`src/rtl/trdb_resync_arbiter.sv`:
```
// trdb_resync_arbiter
// Takes the resync counter's resync_max level and waits for a slot with no
// packet in progress (or gives up waiting after MAX_WAIT cycles). It then
// requests a sync packet from the emitter, pulses resync_rst_o back to the
// counter once the request is acked, and keeps a saturating count of
// completed resyncs.
//
// Optional feature macro: TRDB_FORCE_RESYNC_EN
//   When defined, this adds the force_resync_i port. A software pulse on it
//   starts a resync from IDLE.
//
// state     | meaning
// ----------+-------------------------------------------------------------
// IDLE      | no resync in flight; watching for a trigger
// WAIT_SLOT | resync wanted; waiting for the emitter to be free
// REQ       | sync_req_o asserted; waiting for sync_ack_i
// CLEAR     | one-cycle resync_rst_o pulse to the counter, count bumped
module trdb_resync_arbiter #(
    parameter int MAX_WAIT = 16,
    parameter int CNT_W    = 8
) (
    input  logic             clk_i,
    input  logic             rst_ni,
`ifdef TRDB_FORCE_RESYNC_EN
    input  logic             force_resync_i,
`endif
    input  logic             trace_enabled_i,
    input  logic             resync_max_i,
    input  logic             packet_busy_i,
    input  logic             sync_ack_i,
    output logic             sync_req_o,
    output logic             resync_rst_o,
    output logic             resync_pending_o,
    output logic [CNT_W-1:0] resync_count_o
);

    localparam int                WAIT_W    = (MAX_WAIT > 1) ? $clog2(MAX_WAIT) : 1;
    localparam logic [WAIT_W-1:0] WAIT_LAST = WAIT_W'(MAX_WAIT - 1);

    typedef enum logic [1:0] {
        ST_IDLE,
        ST_WAIT_SLOT,
        ST_REQ,
        ST_CLEAR
    } state_t;

    state_t             state_q, state_d;
    logic [WAIT_W-1:0]  wait_q, wait_d;
    logic [CNT_W-1:0]   count_q, count_d;
    logic               blank_q, blank_d;
    logic               force_trig;
    logic               trigger;

    // Software force bypasses the blank mask: it is a deliberate request,
    // not the stale counter level that blank exists to hide.
`ifdef TRDB_FORCE_RESYNC_EN
    assign force_trig = force_resync_i & trace_enabled_i;
`else
    assign force_trig = 1'b0;
`endif

    assign trigger = (trace_enabled_i & resync_max_i & ~blank_q) | force_trig;

    // Next-state, wait counter, completed-resync count and blank flag.
    always_comb begin
        state_d = state_q;
        wait_d  = wait_q;
        count_d = count_q;
        blank_d = 1'b0;
        case (state_q)
            ST_IDLE: begin
                if (trigger) begin
                    state_d = ST_WAIT_SLOT;
                    wait_d  = '0;
                end
            end
            ST_WAIT_SLOT: begin
                if (!trace_enabled_i) begin
                    state_d = ST_IDLE;
                end else if (!packet_busy_i || (wait_q == WAIT_LAST)) begin
                    state_d = ST_REQ;
                end else begin
                    wait_d = wait_q + 1'b1;
                end
            end
            ST_REQ: begin
                // An ack takes priority over a disable seen in the same cycle.
                if (sync_ack_i) begin
                    state_d = ST_CLEAR;
                end else if (!trace_enabled_i) begin
                    state_d = ST_IDLE;
                end
            end
            ST_CLEAR: begin
                state_d = ST_IDLE;
                // The counter's resync_max only drops one cycle after our
                // pulse, so ignore it for the first IDLE cycle.
                blank_d = 1'b1;
                if (count_q != {CNT_W{1'b1}}) begin
                    count_d = count_q + 1'b1;
                end
            end
            default: begin
                state_d = ST_IDLE;
            end
        endcase
    end

    // State and bookkeeping registers.
    always_ff @(posedge clk_i or negedge rst_ni) begin
        if (!rst_ni) begin
            state_q <= ST_IDLE;
            wait_q  <= '0;
            count_q <= '0;
            blank_q <= 1'b0;
        end else begin
            state_q <= state_d;
            wait_q  <= wait_d;
            count_q <= count_d;
            blank_q <= blank_d;
        end
    end

    assign sync_req_o       = (state_q == ST_REQ);
    assign resync_rst_o     = (state_q == ST_CLEAR);
    assign resync_pending_o = (state_q == ST_WAIT_SLOT) || (state_q == ST_REQ);
    assign resync_count_o   = count_q;

endmodule
```
`config.mk`:
```
export PLATFORM = asap7
export DESIGN_NAME = trdb_resync_arbiter
export DESIGN_NICKNAME = d
export VERILOG_FILES = /design/src/rtl/trdb_resync_arbiter.sv
export SDC_FILE = /design/constraint.sdc
export NUM_CORES = 1
export LEC_CHECK = 0
export BUFFER_PORTS_ARGS = -buffer_cell BUFx4_ASAP7_75t_R
export CORE_AREA = 1 1 5.8 6
export CORNER = WC
export DETAILED_ROUTE_END_ITERATION = 12
export DIE_AREA = 0 0 6.8 7
export GPL_ROUTABILITY_DRIVEN = 0
export PLACE_DENSITY = 0.82
export RECOVER_POWER = 50
export SYNTH_ARGS = -nofsm -noshare
export SYNTH_HDL_FRONTEND = slang
export SYNTH_SLANG_ARGS = --single-unit
```
`constraint.sdc`:
```
# times in ps, capacitances in fF
create_clock -name clk_i -period 430 [get_ports clk_i]
set_input_delay 43 -clock clk_i [delete_from_list [all_inputs] [get_ports clk_i]]
set_output_delay 43 -clock clk_i [all_outputs]
set_load 1 [all_outputs]
```
# Word-level counts from Yosys, hierarchy flattened
# Cells that the tools add are included.
[classes]
eq_ne = 10
order_cmp = 0
n_div = 0
reduce_logical = 8
multipliers = 0
shift = 0
addsub = 2
n_bitwise = 3
muxes = 11
[op_table]
columns = ["op", "n"]
rows = [
  ["4-bit two-way mux", 3],
  ["2-bit two-way mux", 5],
  ["8-bit by 1-bit adder with 8-bit output (second input constant)", 1],
  ["8-bit != test (second input constant)", 1],
  ["2-bit one-hot mux with 4 select lines", 1],
  ["4-bit one-hot mux with 2 select lines", 1],
  ["2-bit != test (second input constant)", 3],
  ["3-bit != test (second input constant)", 2],
  ["4-bit by 1-bit adder with 4-bit output (second input constant)", 1],
  ["2-bit == test (second input constant)", 2],
  ["4-bit == test (second input constant)", 1],
  ["4-bit AND reduction", 1],
  ["3-bit AND reduction", 1],
  ["1-bit bitwise AND", 2],
  ["2-bit by 1-bit == test with 1-bit output (second input constant)", 1],
  ["2-bit logical NOT", 1],
  ["1-bit logical OR", 2],
  ["2-bit AND reduction", 1],
  ["2-bit nonzero test", 1],
  ["1-bit logical NOT", 1],
  ["1-bit two-way mux", 1],
  ["1-bit NOT", 1],
]
[word_totals]
elab_cells = 38
mem_count = 0
romBits = 0
ff_bits = 15
latchBits = 0
out_inout_bits = 11
inputBits = 6
ram_bits = 0

# Longest topological paths before layout
# Gate-level depths: netlist (run 1).
[logic_depth]
depth_word = 5
ltp_mapped = 5
depth_no_buf = 4

# Worst setup path after synthesis (run 1)
# No wires, ideal clock.
[synth_timing]
path_kind = "reg-to-reg"
start = "reg state_q[0]"
end = "reg wait_q[2]"
n_path_buf = 0
setup_ps = 34.1
stages_incl_launch_ff = 5
arrival_time_ps = 313.4
slack_ps = 82.5
synth_period_minus_slack_ps = 347.5
t_required_ps = 395.9
path_cell_list = "DFFASRHQNx1 INVx1 AND4x1 AND5x1 OR3x1"
[synth_via]
elab_chain_cells = 3
elab_cells_between_ends = 8
cone_classes = "eq/ne (4); mux (1); reduce/logical (3)"
[synth_lines]
columns = ["item", "line", "text"]
rows = [
  ["start, declared", "47", "state_t state_q, state_d;"],
  ["start signal, assigned", "117", "state_q <= state_d;"],
  ["2-bit by 1-bit == test with 1-bit output or 2-bit logical NOT (tied branches)", "70", "case (state_q)"],
  ["2-bit != test (no source line) or 2-bit nonzero test (tied branches)", "n/a", ""],
  ["4-bit AND reduction (no source line)", "n/a", ""],
  ["end signal, assigned", "118", "wait_q <= wait_d;"],
  ["end, declared", "48", "logic [WAIT_W-1:0] wait_q, wait_d;"],
]
# Several ways; a longest one is shown, not always the timed one.
# A chain may end at the register's enable or synchronous reset.

# Worst setup path after layout (run 1)
[layout_timing]
start = "reg state_q[1]"
end = "out resync_pending_o"
[layout_via]
elab_chain_cells = 2
elab_cells_between_ends = 3
cone_classes = "eq/ne (2); reduce/logical (1)"
[layout_lines]
columns = ["item", "line", "text"]
rows = [
  ["2-bit by 1-bit == test with 1-bit output or 2-bit == test (tied branches)", "126", "assign resync_pending_o = (state_q == ST_WAIT_SLOT) || (state_q == ST_REQ);"],
  ["1-bit logical OR *", "126", ""],
  ["end, declared", "33", "output logic resync_pending_o,"],
]
# Mark *: on every way between the ends. The rest lies on a longest branch, timed or not.

==> metrics, run 1 <==
run status finished, final reports clean; Routed WL per cell 1.299 um; placed cell area 15.09 um^2; Worst Path Required 387 ps; DRT Wirelength 200 um; syn avg cell area 0.1423 um^2; CTS root buf BUFx2; fin crit share 0.9056; M3 wire len 102 um; ANT cells 0; Multi-input gate area 5.307 um^2; CTS tree built; area leader, netlist DFFASRHQNx1; Starting Density 0.5114; Chip Width 6.800 um; Crit path arrival time 346 ps; CP Buf/Inv Count 2; initial DRC count 25; synthesis-to-layout area growth 30.61%; vias in the first global route 837; critical path's largest stage delay 135 ps; unrepaired setup endpoints after global routing no; Final Hold Viols 0; Pleak 160.4 nW; GRT Overall Usage 0.05520; P per Cell Area 7367 nW/um^2; Worst setup EP type primary output; CP top delay family flip-flops; fin nets 125; M4 WL 16 um; FF-to-FF End wait_q[2]; PortBufs 16; Longest Clk Path Bufs 2; Fill cells 123; Worst-Skew Late Latency 63 ps; Max transition margin 0.6577; Top Ports 17; Max Cap Viol 0; post-route setup TNS 0 ps; worst-path maximum fanout 10; Final Skew 4.343 ps; CP Class register to primary output; worst hold path class primary input to async pin; CP Launch Type register; storage element area 5.686 um^2; CTS Buf Count 3; #FFs+latches synth 15; Die H 7 um; final slew viol count 0; first-pass GRT wire length 336 um; RR Startpoint state_q[0]; Max Clock Freq 2568 MHz; post_cts resized 0; total number of vias 876; Synth area leaders DFFASRHQNx1 48%, XNOR2x2 6.8%, NOR2x1 5.9%; area of the mapped netlist 11.81 um^2; H-Tree Depth 1; Synth top area share 0.4815; clk slew on worst S/H paths 41 ps; Remaining Overflow, GRT 0; Yosys warning count 1; Netlist cell types 23; R2R Setup Slk 62 ps; Worst VDD drop 0.003505 V; clk sinks 15; Critical Path, Cell by Cell INVx1 > AND2x2 > OR2x2 > BUFx4; Crit-path slowest cell DFFASRHQNx1; ratio of cells with drive above 1 in the final layout 0.3220; Post-CTS Setup Bufs 0; detailed placement HPWL 155.3 um; largest net degree at the start of global routing 16; M2 WL 71 um; Core Region 23.09 um^2; drt pass-1 iters 2; vias per cell 5.688; final setup vio count 0; DRC viols 0; FP Rows 18; Period minus WS final 389.4 ps; Tightest Pin Transition 109.5 ps; Hold-fix buffers, CTS 1; register area share after synthesis 0.4815; post-route cell area 15.43 um^2; FF-to-FF path depth 4; Antenna Nets Post-Route 0; Die ar. 47.60 um^2; synthesized instance count 83; commonest non-fill, non-tap cells in the layout 15 x DFFASRHQNx1, 15 x TIEHIx1, 15 x BUFx4, 14 x INVx1
[worst reg2reg max path, stage delays in order (launching register included)]
cell,delay [ps]
DFFASRHQNx1,128
INVx1,43
AND4x1,77
AND5x1,70
OR3x1,27
[Yosys cell counts (all sizes together)]
cell type and instances:
DFFASRHQN 15, INV 14, NOR2 8, OR3 6, XNOR2 5, AND2 4
AO21 4, AND5 3, NAND2 3, OR2 3, OR4 3, AND3 2
AND4 2, BUF 2, OA21 2, OR5 2, AO221 1, AO32 1
AOI211 1, OA211 1, TIEHI 1
[sequential cells by signal, indices dropped and copies added (netlist names)]
name            count
resync_count_o      8
wait_q              4
state_q             2
blank_q             1
[metal layers]
layer  share of wire  vias up  global-route usage
M1                 -      335                   -
M2              0.36      489              0.1136
M3              0.51       38              0.1091
M4             0.080       14             0.02041
M5             0.050        0             0.02837
M6                 0        0                   0
M7                 0        -                   0
[layout make-up]
cell class	instances	area share
clock buffers	4	0.01890
multi-input cells	51	0.3440
inverters	14	0.03970
repair buffers	19	0.1181
well taps	36	0.06805
flip-flops and latches	15	0.3686
tie cells	15	0.04253
[worst max-delay path by stage]
| stage | from | to | slack (ps) | cells after the start |
|---|---|---|---|---|
| after floorplan | state_q[0] | wait_q[2] | 82 | 4 |
| after global placement | state_q[0] | wait_q[2] | 73 | 4 |
| after detailed placement | state_q[0] | wait_q[2] | 69 | 4 |
| after CTS | state_q[1] | resync_pending_o | 40 | 4 |
| after global routing | state_q[1] | resync_pending_o | 27 | 4 |
| final | state_q[1] | resync_pending_o | 41 | 4 |
[report_power, final]
part	switching, mW	internal (mW)
clock network	0.0101	0.00735
logic	0.0215	0.0273
registers	0.00998	0.0372
total	0.0416	0.0719
[cell families (layout without fill, tap and decap cells)]
family / Yosys count / count (layout) / synth area share
AND/OR/NAND/NOR: 36 / 36 / 0.2877
flip-flops: 15 / 15 / 0.4815
other: 1 / 15 / 0.003704
AO/OA/AOI/OAI: 10 / 10 / 0.09383
XOR/XNOR: 5 / 5 / 0.06790
buffers and inverters: 16 / 37 / 0.06543
[metrics by stage]
stage	setup WS, ps	hold WS (ps)	std cells	power, mW	utilization
after floorplan	82.46	14.75	97	0.08001	-
after global placement	72.89	55.02	149	0.09564	0.6534
after detailed placement	68.77	54.87	149	0.09657	0.6534
after CTS	40.10	2.096	154	0.1137	0.6692
after global routing	27.39	4.827	154	0.1176	0.6679
final	40.61	3.193	154	0.1136	0.6679
Power figures use the tool's default switching activity.
==> run 2, diff against run 1 <==
--- a/config.mk
+++ b/config.mk
@@ -5,7 +5,7 @@
 export SDC_FILE = /design/constraint.sdc
 export NUM_CORES = 1
 export LEC_CHECK = 0
-export BUFFER_PORTS_ARGS = -buffer_cell BUFx4_ASAP7_75t_R
+export BUFFER_PORTS_ARGS = -buffer_cell BUFx2_ASAP7_75t_R
 export CORE_AREA = 1 1 5.8 6
 export CORNER = WC
 export DETAILED_ROUTE_END_ITERATION = 12
==> run 2 against run 1 <==
Clock skew grew 0.43 ps. Sequential cell count is the same. Final cell count is the same. First-iteration DRC count shrank 40%. Count of clock-buffer cells in the layout is the same. Global-route usage grew 0.13 points. Die area is the same. Sequential power is essentially flat. Setup slack gained 8.1 ps. Design area shrank 2.8%. Hold slack gained 1.3 ps. Routed wire length shrank 1.5%. Highest routed layer unchanged.
==> metrics, run 2 (same netlist as run 1, synthesis figures left out) <==
ratio of cells with drive above 1 in the final layout 0.3220 (unchanged); max FFs per register 8 (unchanged); synthesis-to-layout area growth 26.91% (was 30.61%); Antenna Nets Post-Route 0 (unchanged); clk slew on worst S/H paths 41 ps (about the same); Max transition margin 0.6506 (was 0.6577); GRT Overall Usage 0.05646 (was 0.05520); Top Ports 17 (unchanged); post_cts resized 0 (unchanged); post-route setup TNS 0 ps (unchanged); commonest non-fill, non-tap cells in the layout 23 x BUFx2, 15 x DFFASRHQNx1, 15 x TIEHIx1, 14 x INVx1, 8 x NOR2x1 (was 15 x DFFASRHQNx1, 15 x TIEHIx1, 15 x BUFx4, 14 x INVx1); Max Clock Freq 2622 MHz (was 2568 MHz); Worst Path Required 387 ps (about the same); DRT Wirelength 197 um (was 200 um); CP Buf/Inv Count 2 (unchanged); Critical Path, Cell by Cell INVx1 > AND2x2 > OR2x2 > BUFx2 (was INVx1 > AND2x2 > OR2x2 > BUFx4); P per Cell Area 7268 nW/um^2 (was 7367 nW/um^2); vias in the first global route 827 (was 837); Worst setup EP type primary output (unchanged); RR Startpoint state_q[1] (was state_q[0]); CP startpoint state_q[1] (unchanged); Period minus WS final 381.3 ps (was 389.4 ps); Longest Clk Path Bufs 2 (unchanged); critical path's largest stage delay 136 ps (was 135 ps); CTS tree built (unchanged); ANT cells 0 (unchanged); Worst-Skew Late Latency 63 ps (about the same); Final Hold Viols 0 (unchanged); first-pass GRT wire length 335 um (was 336 um); Crit-path slowest cell DFFASRHQNx1 (unchanged); Place WS 68.30 ps (was 68.77 ps); CP Launch Type register (unchanged); DRC viols 0 (unchanged); Routed WL per cell 1.279 um (was 1.299 um); Pleak 141.2 nW (was 160.4 nW); Die ar. 47.60 um^2 (unchanged); Final Skew 4.774 ps (was 4.343 ps); initial DRC count 15 (was 25); clk sinks 15 (unchanged); total number of vias 857 (was 876); Tightest Pin Transition 111.8 ps (was 109.5 ps); Starting Density 0.5114 (unchanged); final slew viol count 0 (unchanged); Worst VDD drop 0.003595 V (was 0.003505 V); detailed placement HPWL 153.3 um (was 155.3 um); largest net degree at the start of global routing 16 (unchanged); Max Cap Viol 0 (unchanged); CTS Buf Count 3 (unchanged); FP Rows 18 (unchanged); Remaining Overflow, GRT 0 (unchanged); fin nets 125 (unchanged); CP top delay family flip-flops (unchanged); PortBufs 16 (unchanged); CP Class register to primary output (unchanged); worst-path maximum fanout 10 (unchanged); drt pass-1 iters 3 (was 2); H-Tree Depth 1 (unchanged); fin crit share 0.8868 (was 0.9056); commonest non-fill, non-tap cell in the layout BUFx2; unrepaired setup endpoints after global routing no (unchanged); Die H 7 um (unchanged); run status finished, final reports clean (unchanged); vias per cell 5.565 (was 5.688); Chip Width 6.800 um (unchanged); Crit path arrival time 338 ps (was 346 ps); PnR worst setup slack 48.66 ps (was 40.61 ps); CTS root buf BUFx2 (unchanged); final setup vio count 0 (unchanged); Core Region 23.09 um^2 (unchanged); worst hold path class primary input to async pin (unchanged)
run 2: cell types whose count changed in the layout (fill, tap and decap cells not counted):
cell	delta
BUFx4	-15
BUFx2	+15
run 2: repair_timing:
| item | in CTS | in global routing |
|---|---|---|
| setup buffers | 0 | 0 |
| hold buffers | 1 | 0 |
| hold endpoints to repair | 15 | 0 |
run 2: routing by layer:
layer  track usage  vias up  wire, um
M3          0.1071       42        94
M1               -      335         -
M5         0.03457        0        12
M4         0.02226       14        19
M2          0.1153      466        70
M7               0        -         0
M6               0        0         0
run 2: final timing paths:
kind | end | slack [ps] | cells past startpoint
setup / recovery | resync_pending_o | 49 | 4
hold / removal | wait_q[2] | 4 | 2
setup reg to reg | resync_count_o[4] | 62 | 3
hold reg to reg | resync_count_o[7] | 114 | 2
max in group asynchronous | resync_count_o[0] | 395 | 2
min in group clk_i | state_q[1] | 18 | 2
run 2: worst reg2reg max path, delay by kind of cell, from the launching register on:
kind | cells | stage delay (ps)
and+or+nand+nor | 2 | 154
DFF | 1 | 140
xor gates and xnor gates | 1 | 46
run 2: area by class of cell:
type / count / area, um^2
fill: 127 / 8.106
clock buffer: 4 / 0.2916
multi-input combinational: 51 / 5.307
tap: 36 / 1.050
timing repair buffer: 19 / 1.385
sequential: 15 / 5.686
inverter: 14 / 0.6124
tie: 15 / 0.6561
run 2: power breakdown:
part / leakage (nW) / internal [mW] / switching (mW)
sequential: 30.0 / 0.0372 / 0.00985
clock: 3.77 / 0.00735 / 0.0101
combinational: 107 / 0.0232 / 0.0211
total: 141 / 0.0678 / 0.0410
run 2: through the flow:
step	total power, mW	hold WS, ps	utilization	std cells	cell area, um^2
after floorplan	0.08001	14.75	-	97	12.42
after global routing	0.1136	3.356	0.6490	154	14.99
after global placement	0.09140	60.97	0.6332	149	14.62
after CTS	0.1095	3.903	0.6490	154	14.99
final	0.1089	4.486	0.6490	154	14.99
after detailed placement	0.09236	61.48	0.6332	149	14.62
==> run 3, diff against run 2 <==
--- a/config.mk
+++ b/config.mk
@@ -5,13 +5,14 @@
 export SDC_FILE = /design/constraint.sdc
 export NUM_CORES = 1
 export LEC_CHECK = 0
+export ABC_AREA = 1
 export BUFFER_PORTS_ARGS = -buffer_cell BUFx2_ASAP7_75t_R
-export CORE_AREA = 1 1 5.8 6
+export CORE_AREA = 1 1 6.2 6.4
 export CORNER = WC
 export DETAILED_ROUTE_END_ITERATION = 12
-export DIE_AREA = 0 0 6.8 7
+export DIE_AREA = 0 0 7.2 7.4
 export GPL_ROUTABILITY_DRIVEN = 0
-export PLACE_DENSITY = 0.82
+export PLACE_DENSITY = 0.83
 export RECOVER_POWER = 50
 export SYNTH_ARGS = -nofsm -noshare
 export SYNTH_HDL_FRONTEND = slang
==> run 3 against run 2 <==
Sequential power up 16%. Clock power about the same. Die area up 12%. Power up 30%. Clock skew up 0.11 ps. Core utilization up 1.5 points. Sequential cell count unchanged. Critical path depth unchanged. Via count up 5.6%. Critical path type unchanged. Largest cell class is now multi-input gates.
==> metrics, run 3 <==
placed cell area 17.22 um^2 (was 14.62 um^2); fin crit share 0.9226 (was 0.8868); Max Clock Freq 2521 MHz (was 2622 MHz); R2R Setup Slk 48 ps (was 62 ps); Worst-Skew Late Latency 63 ps (about the same); worst-path maximum fanout 6 (was 10); max FFs per register 8 (unchanged); Final Skew 4.881 ps (was 4.774 ps); first-pass GRT wire length 380 um (was 335 um); commonest cells in the netlist 16 x INVx1, 15 x DFFASRHQNx1, 10 x NAND2x1, 10 x NOR2x1, 7 x OAI21x1 (was 15 x DFFASRHQNx1, 14 x INVx1, 8 x NOR2x1); GRT Overall Usage 0.05893 (was 0.05646); synthesis-to-layout area growth 20.64% (was 26.91%); Final Hold Viols 0 (unchanged); initial DRC count 16 (was 15); CP Buf/Inv Count 2 (unchanged); Antenna Nets Post-Route 0 (unchanged); Routed WL per cell 1.263 um (was 1.279 um); post-route setup TNS 0 ps (unchanged); Worst Path Required 387 ps (about the same); FF-to-FF End wait_q[2] (was resync_count_o[4]); vias per cell 5.171 (was 5.565); Final Util 0.6637 (was 0.6490); Worst VDD drop 0.004099 V (was 0.003595 V); FF-to-FF path depth 5 (was 3); detailed placement HPWL 177.3 um (was 153.3 um); DRT Wirelength 221 um (was 197 um); critical path's largest stage delay 135 ps (was 136 ps); final slew viol count 0 (unchanged); Die ar. 53.28 um^2 (was 47.60 um^2); clk slew on worst S/H paths 40 ps (was 41 ps); total number of vias 905 (was 857); area of the mapped netlist 14.48 um^2 (was 11.81 um^2); Multi-input gate area 7.538 um^2 (was 5.307 um^2); PortBufs 16 (unchanged); area leader, netlist DFFASRHQNx1 (unchanged); Synth top area share 0.3927 (was 0.4815); clk sinks 15 (unchanged); Max transition margin 0.6199 (was 0.6506); placed cells 170 (was 149); unrepaired setup endpoints after global routing no (unchanged); ANT cells 0 (unchanged); Hold Slack 6.008 ps (was 4.486 ps); Starting Density 0.5501 (was 0.5114); Crit-path slowest cell DFFASRHQNx1 (unchanged); fin nets 144 (was 125); run status finished, final reports clean (unchanged); commonest non-fill, non-tap cells in the layout 21 x BUFx2, 16 x INVx1, 15 x DFFASRHQNx1, 15 x TIEHIx1 (was 23 x BUFx2, 15 x DFFASRHQNx1, 15 x TIEHIx1, 14 x INVx1, 8 x NOR2x1); ys async rst share 1.000 (unchanged); largest net degree at the start of global routing 16 (unchanged); ratio of cells with drive above 1 in the final layout 0.3066 (was 0.3220); Tightest Pin Transition 121.6 ps (was 111.8 ps); final setup vio count 0 (unchanged); M3 wire len 112 um (was 94 um); Remaining Overflow, GRT 0 (unchanged); Netlist cell types 26 (was 23); DRC viols 0 (unchanged); CP Launch Type register (unchanged); syn avg cell area 0.1406 um^2 (was 0.1423 um^2); Core Region 26.32 um^2 (was 23.09 um^2); post-route cell area 17.47 um^2 (was 14.99 um^2); Pleak 167.9 nW (was 141.2 nW); Die H 7.400 um (was 7 um); Crit path arrival time 354 ps (was 338 ps); commonest non-fill, non-tap cell in the layout BUFx2 (unchanged); Top FF cell, synth DFFASRHQNx1 (unchanged); #FFs+latches synth 15 (unchanged); CTS root buf BUFx2 (unchanged); CP top delay family flip-flops (unchanged); post-route insts no fill 175 (was 154); CTS tree built (unchanged); drt pass-1 iters 2 (was 3); synthesized instance count 103 (was 83); CTS Buf Count 3 (unchanged); Top Ports 17 (unchanged); Worst setup EP type primary output (unchanged); RR Startpoint state_q[1] (unchanged); Longest Clk Path Bufs 2 (unchanged); vias in the first global route 870 (was 827); Period minus WS final 396.7 ps (was 381.3 ps); Place WS 72.75 ps (was 68.30 ps); CP Class register to primary output (unchanged); Chip Width 7.200 um (was 6.800 um); post_cts resized 0 (unchanged); Pwr Total 0.1419 mW (was 0.1089 mW); PnR worst setup slack 33.28 ps (was 48.66 ps); count leader, synth INVx1 (was DFFASRHQNx1); worst hold path class primary input to async pin (unchanged); register area share after synthesis 0.3927 (was 0.4815); Synth area leaders DFFASRHQNx1 39%, NAND2x1 6.0%, NOR2x1 6.0% (was DFFASRHQNx1 48%, XNOR2x2 6.8%, NOR2x1 5.9%); FP Rows 19 (was 18); M4 WL 14 um (was 19 um); M2 WL 81 um (was 70 um); Critical Path, Cell by Cell NAND2x1 > INVx1 > OR2x2 > BUFx2 (was INVx1 > AND2x2 > OR2x2 > BUFx2); Fill cells 152 (was 127); Yosys warning count 1 (unchanged); H-Tree Depth 1 (unchanged); Max Cap Viol 0 (unchanged); P per Cell Area 8125 nW/um^2 (was 7268 nW/um^2); storage element area 5.686 um^2 (unchanged)
==> run 3: cell count changes after synthesis, sizes merged, moves of 4 or more <==
cell   delta
AND3      +5
XOR2      +5
OAI21     +7
NAND2    +12
NOR2      +4
INV       +6
XNOR2     -5
OR3       -5
==> run 3: logic make-up after synthesis <==
family	count (synthesis)	share of synthesized area
AND/OR/NAND/NOR	41	0.2991
other	1	0.003021
AO/OA/AOI/OAI	20	0.1732
flip-flops	15	0.3927
buffers and inverters	21	0.07553
XOR/XNOR	5	0.05639
==> run 3: area by class of cell <==
type | instances | area share
multi-input cells | 66 | 0.4316
flip-flops and latches | 15 | 0.3255
repair buffers | 17 | 0.07095
well taps | 38 | 0.06344
inverters | 20 | 0.05426
tie cells | 15 | 0.03756
clock buffers | 4 | 0.01669
==> run 3: worst max-delay path by stage <==
stage	start	slack, ps	cells after the start	end
after floorplan	state_q[0]	89	6	wait_q[2]
after global placement	state_q[1]	76	5	wait_q[2]
after detailed placement	resync_count_o[0]	73	5	resync_count_o[6]
after CTS	state_q[1]	24	4	resync_pending_o
after global routing	state_q[1]	16	4	resync_pending_o
final	state_q[1]	33	4	resync_pending_o
==> run 3: report_power, final <==
part	internal, mW	switching, mW
clock network	0.00734	0.00973
logic	0.0344	0.0356
registers	0.0397	0.0150
total	0.0814	0.0603
==> run 3: worst register-to-register path, delay by kind of cell, from the launching register on <==
| family | cells | stage delay [ps] |
|---|---|---|
| DFF | 1 | 135 |
| and+or+nand+nor | 5 | 220 |
==> run 3: repair_timing <==
action / 4_1_cts / 5_1_grt
hold buffers: 1 / 0
setup buffers: 0 / 0
endpoints found under the hold margin: 15 / 0
==> run 3: routing by layer <==
metal,up-vias,part of all wire,global-route usage
M1,372,-,-
M5,0,0.054,0.03521
M6,0,0,0
M4,13,0.063,0.01915
M7,-,0,0
M3,43,0.51,0.1150
M2,477,0.37,0.1221
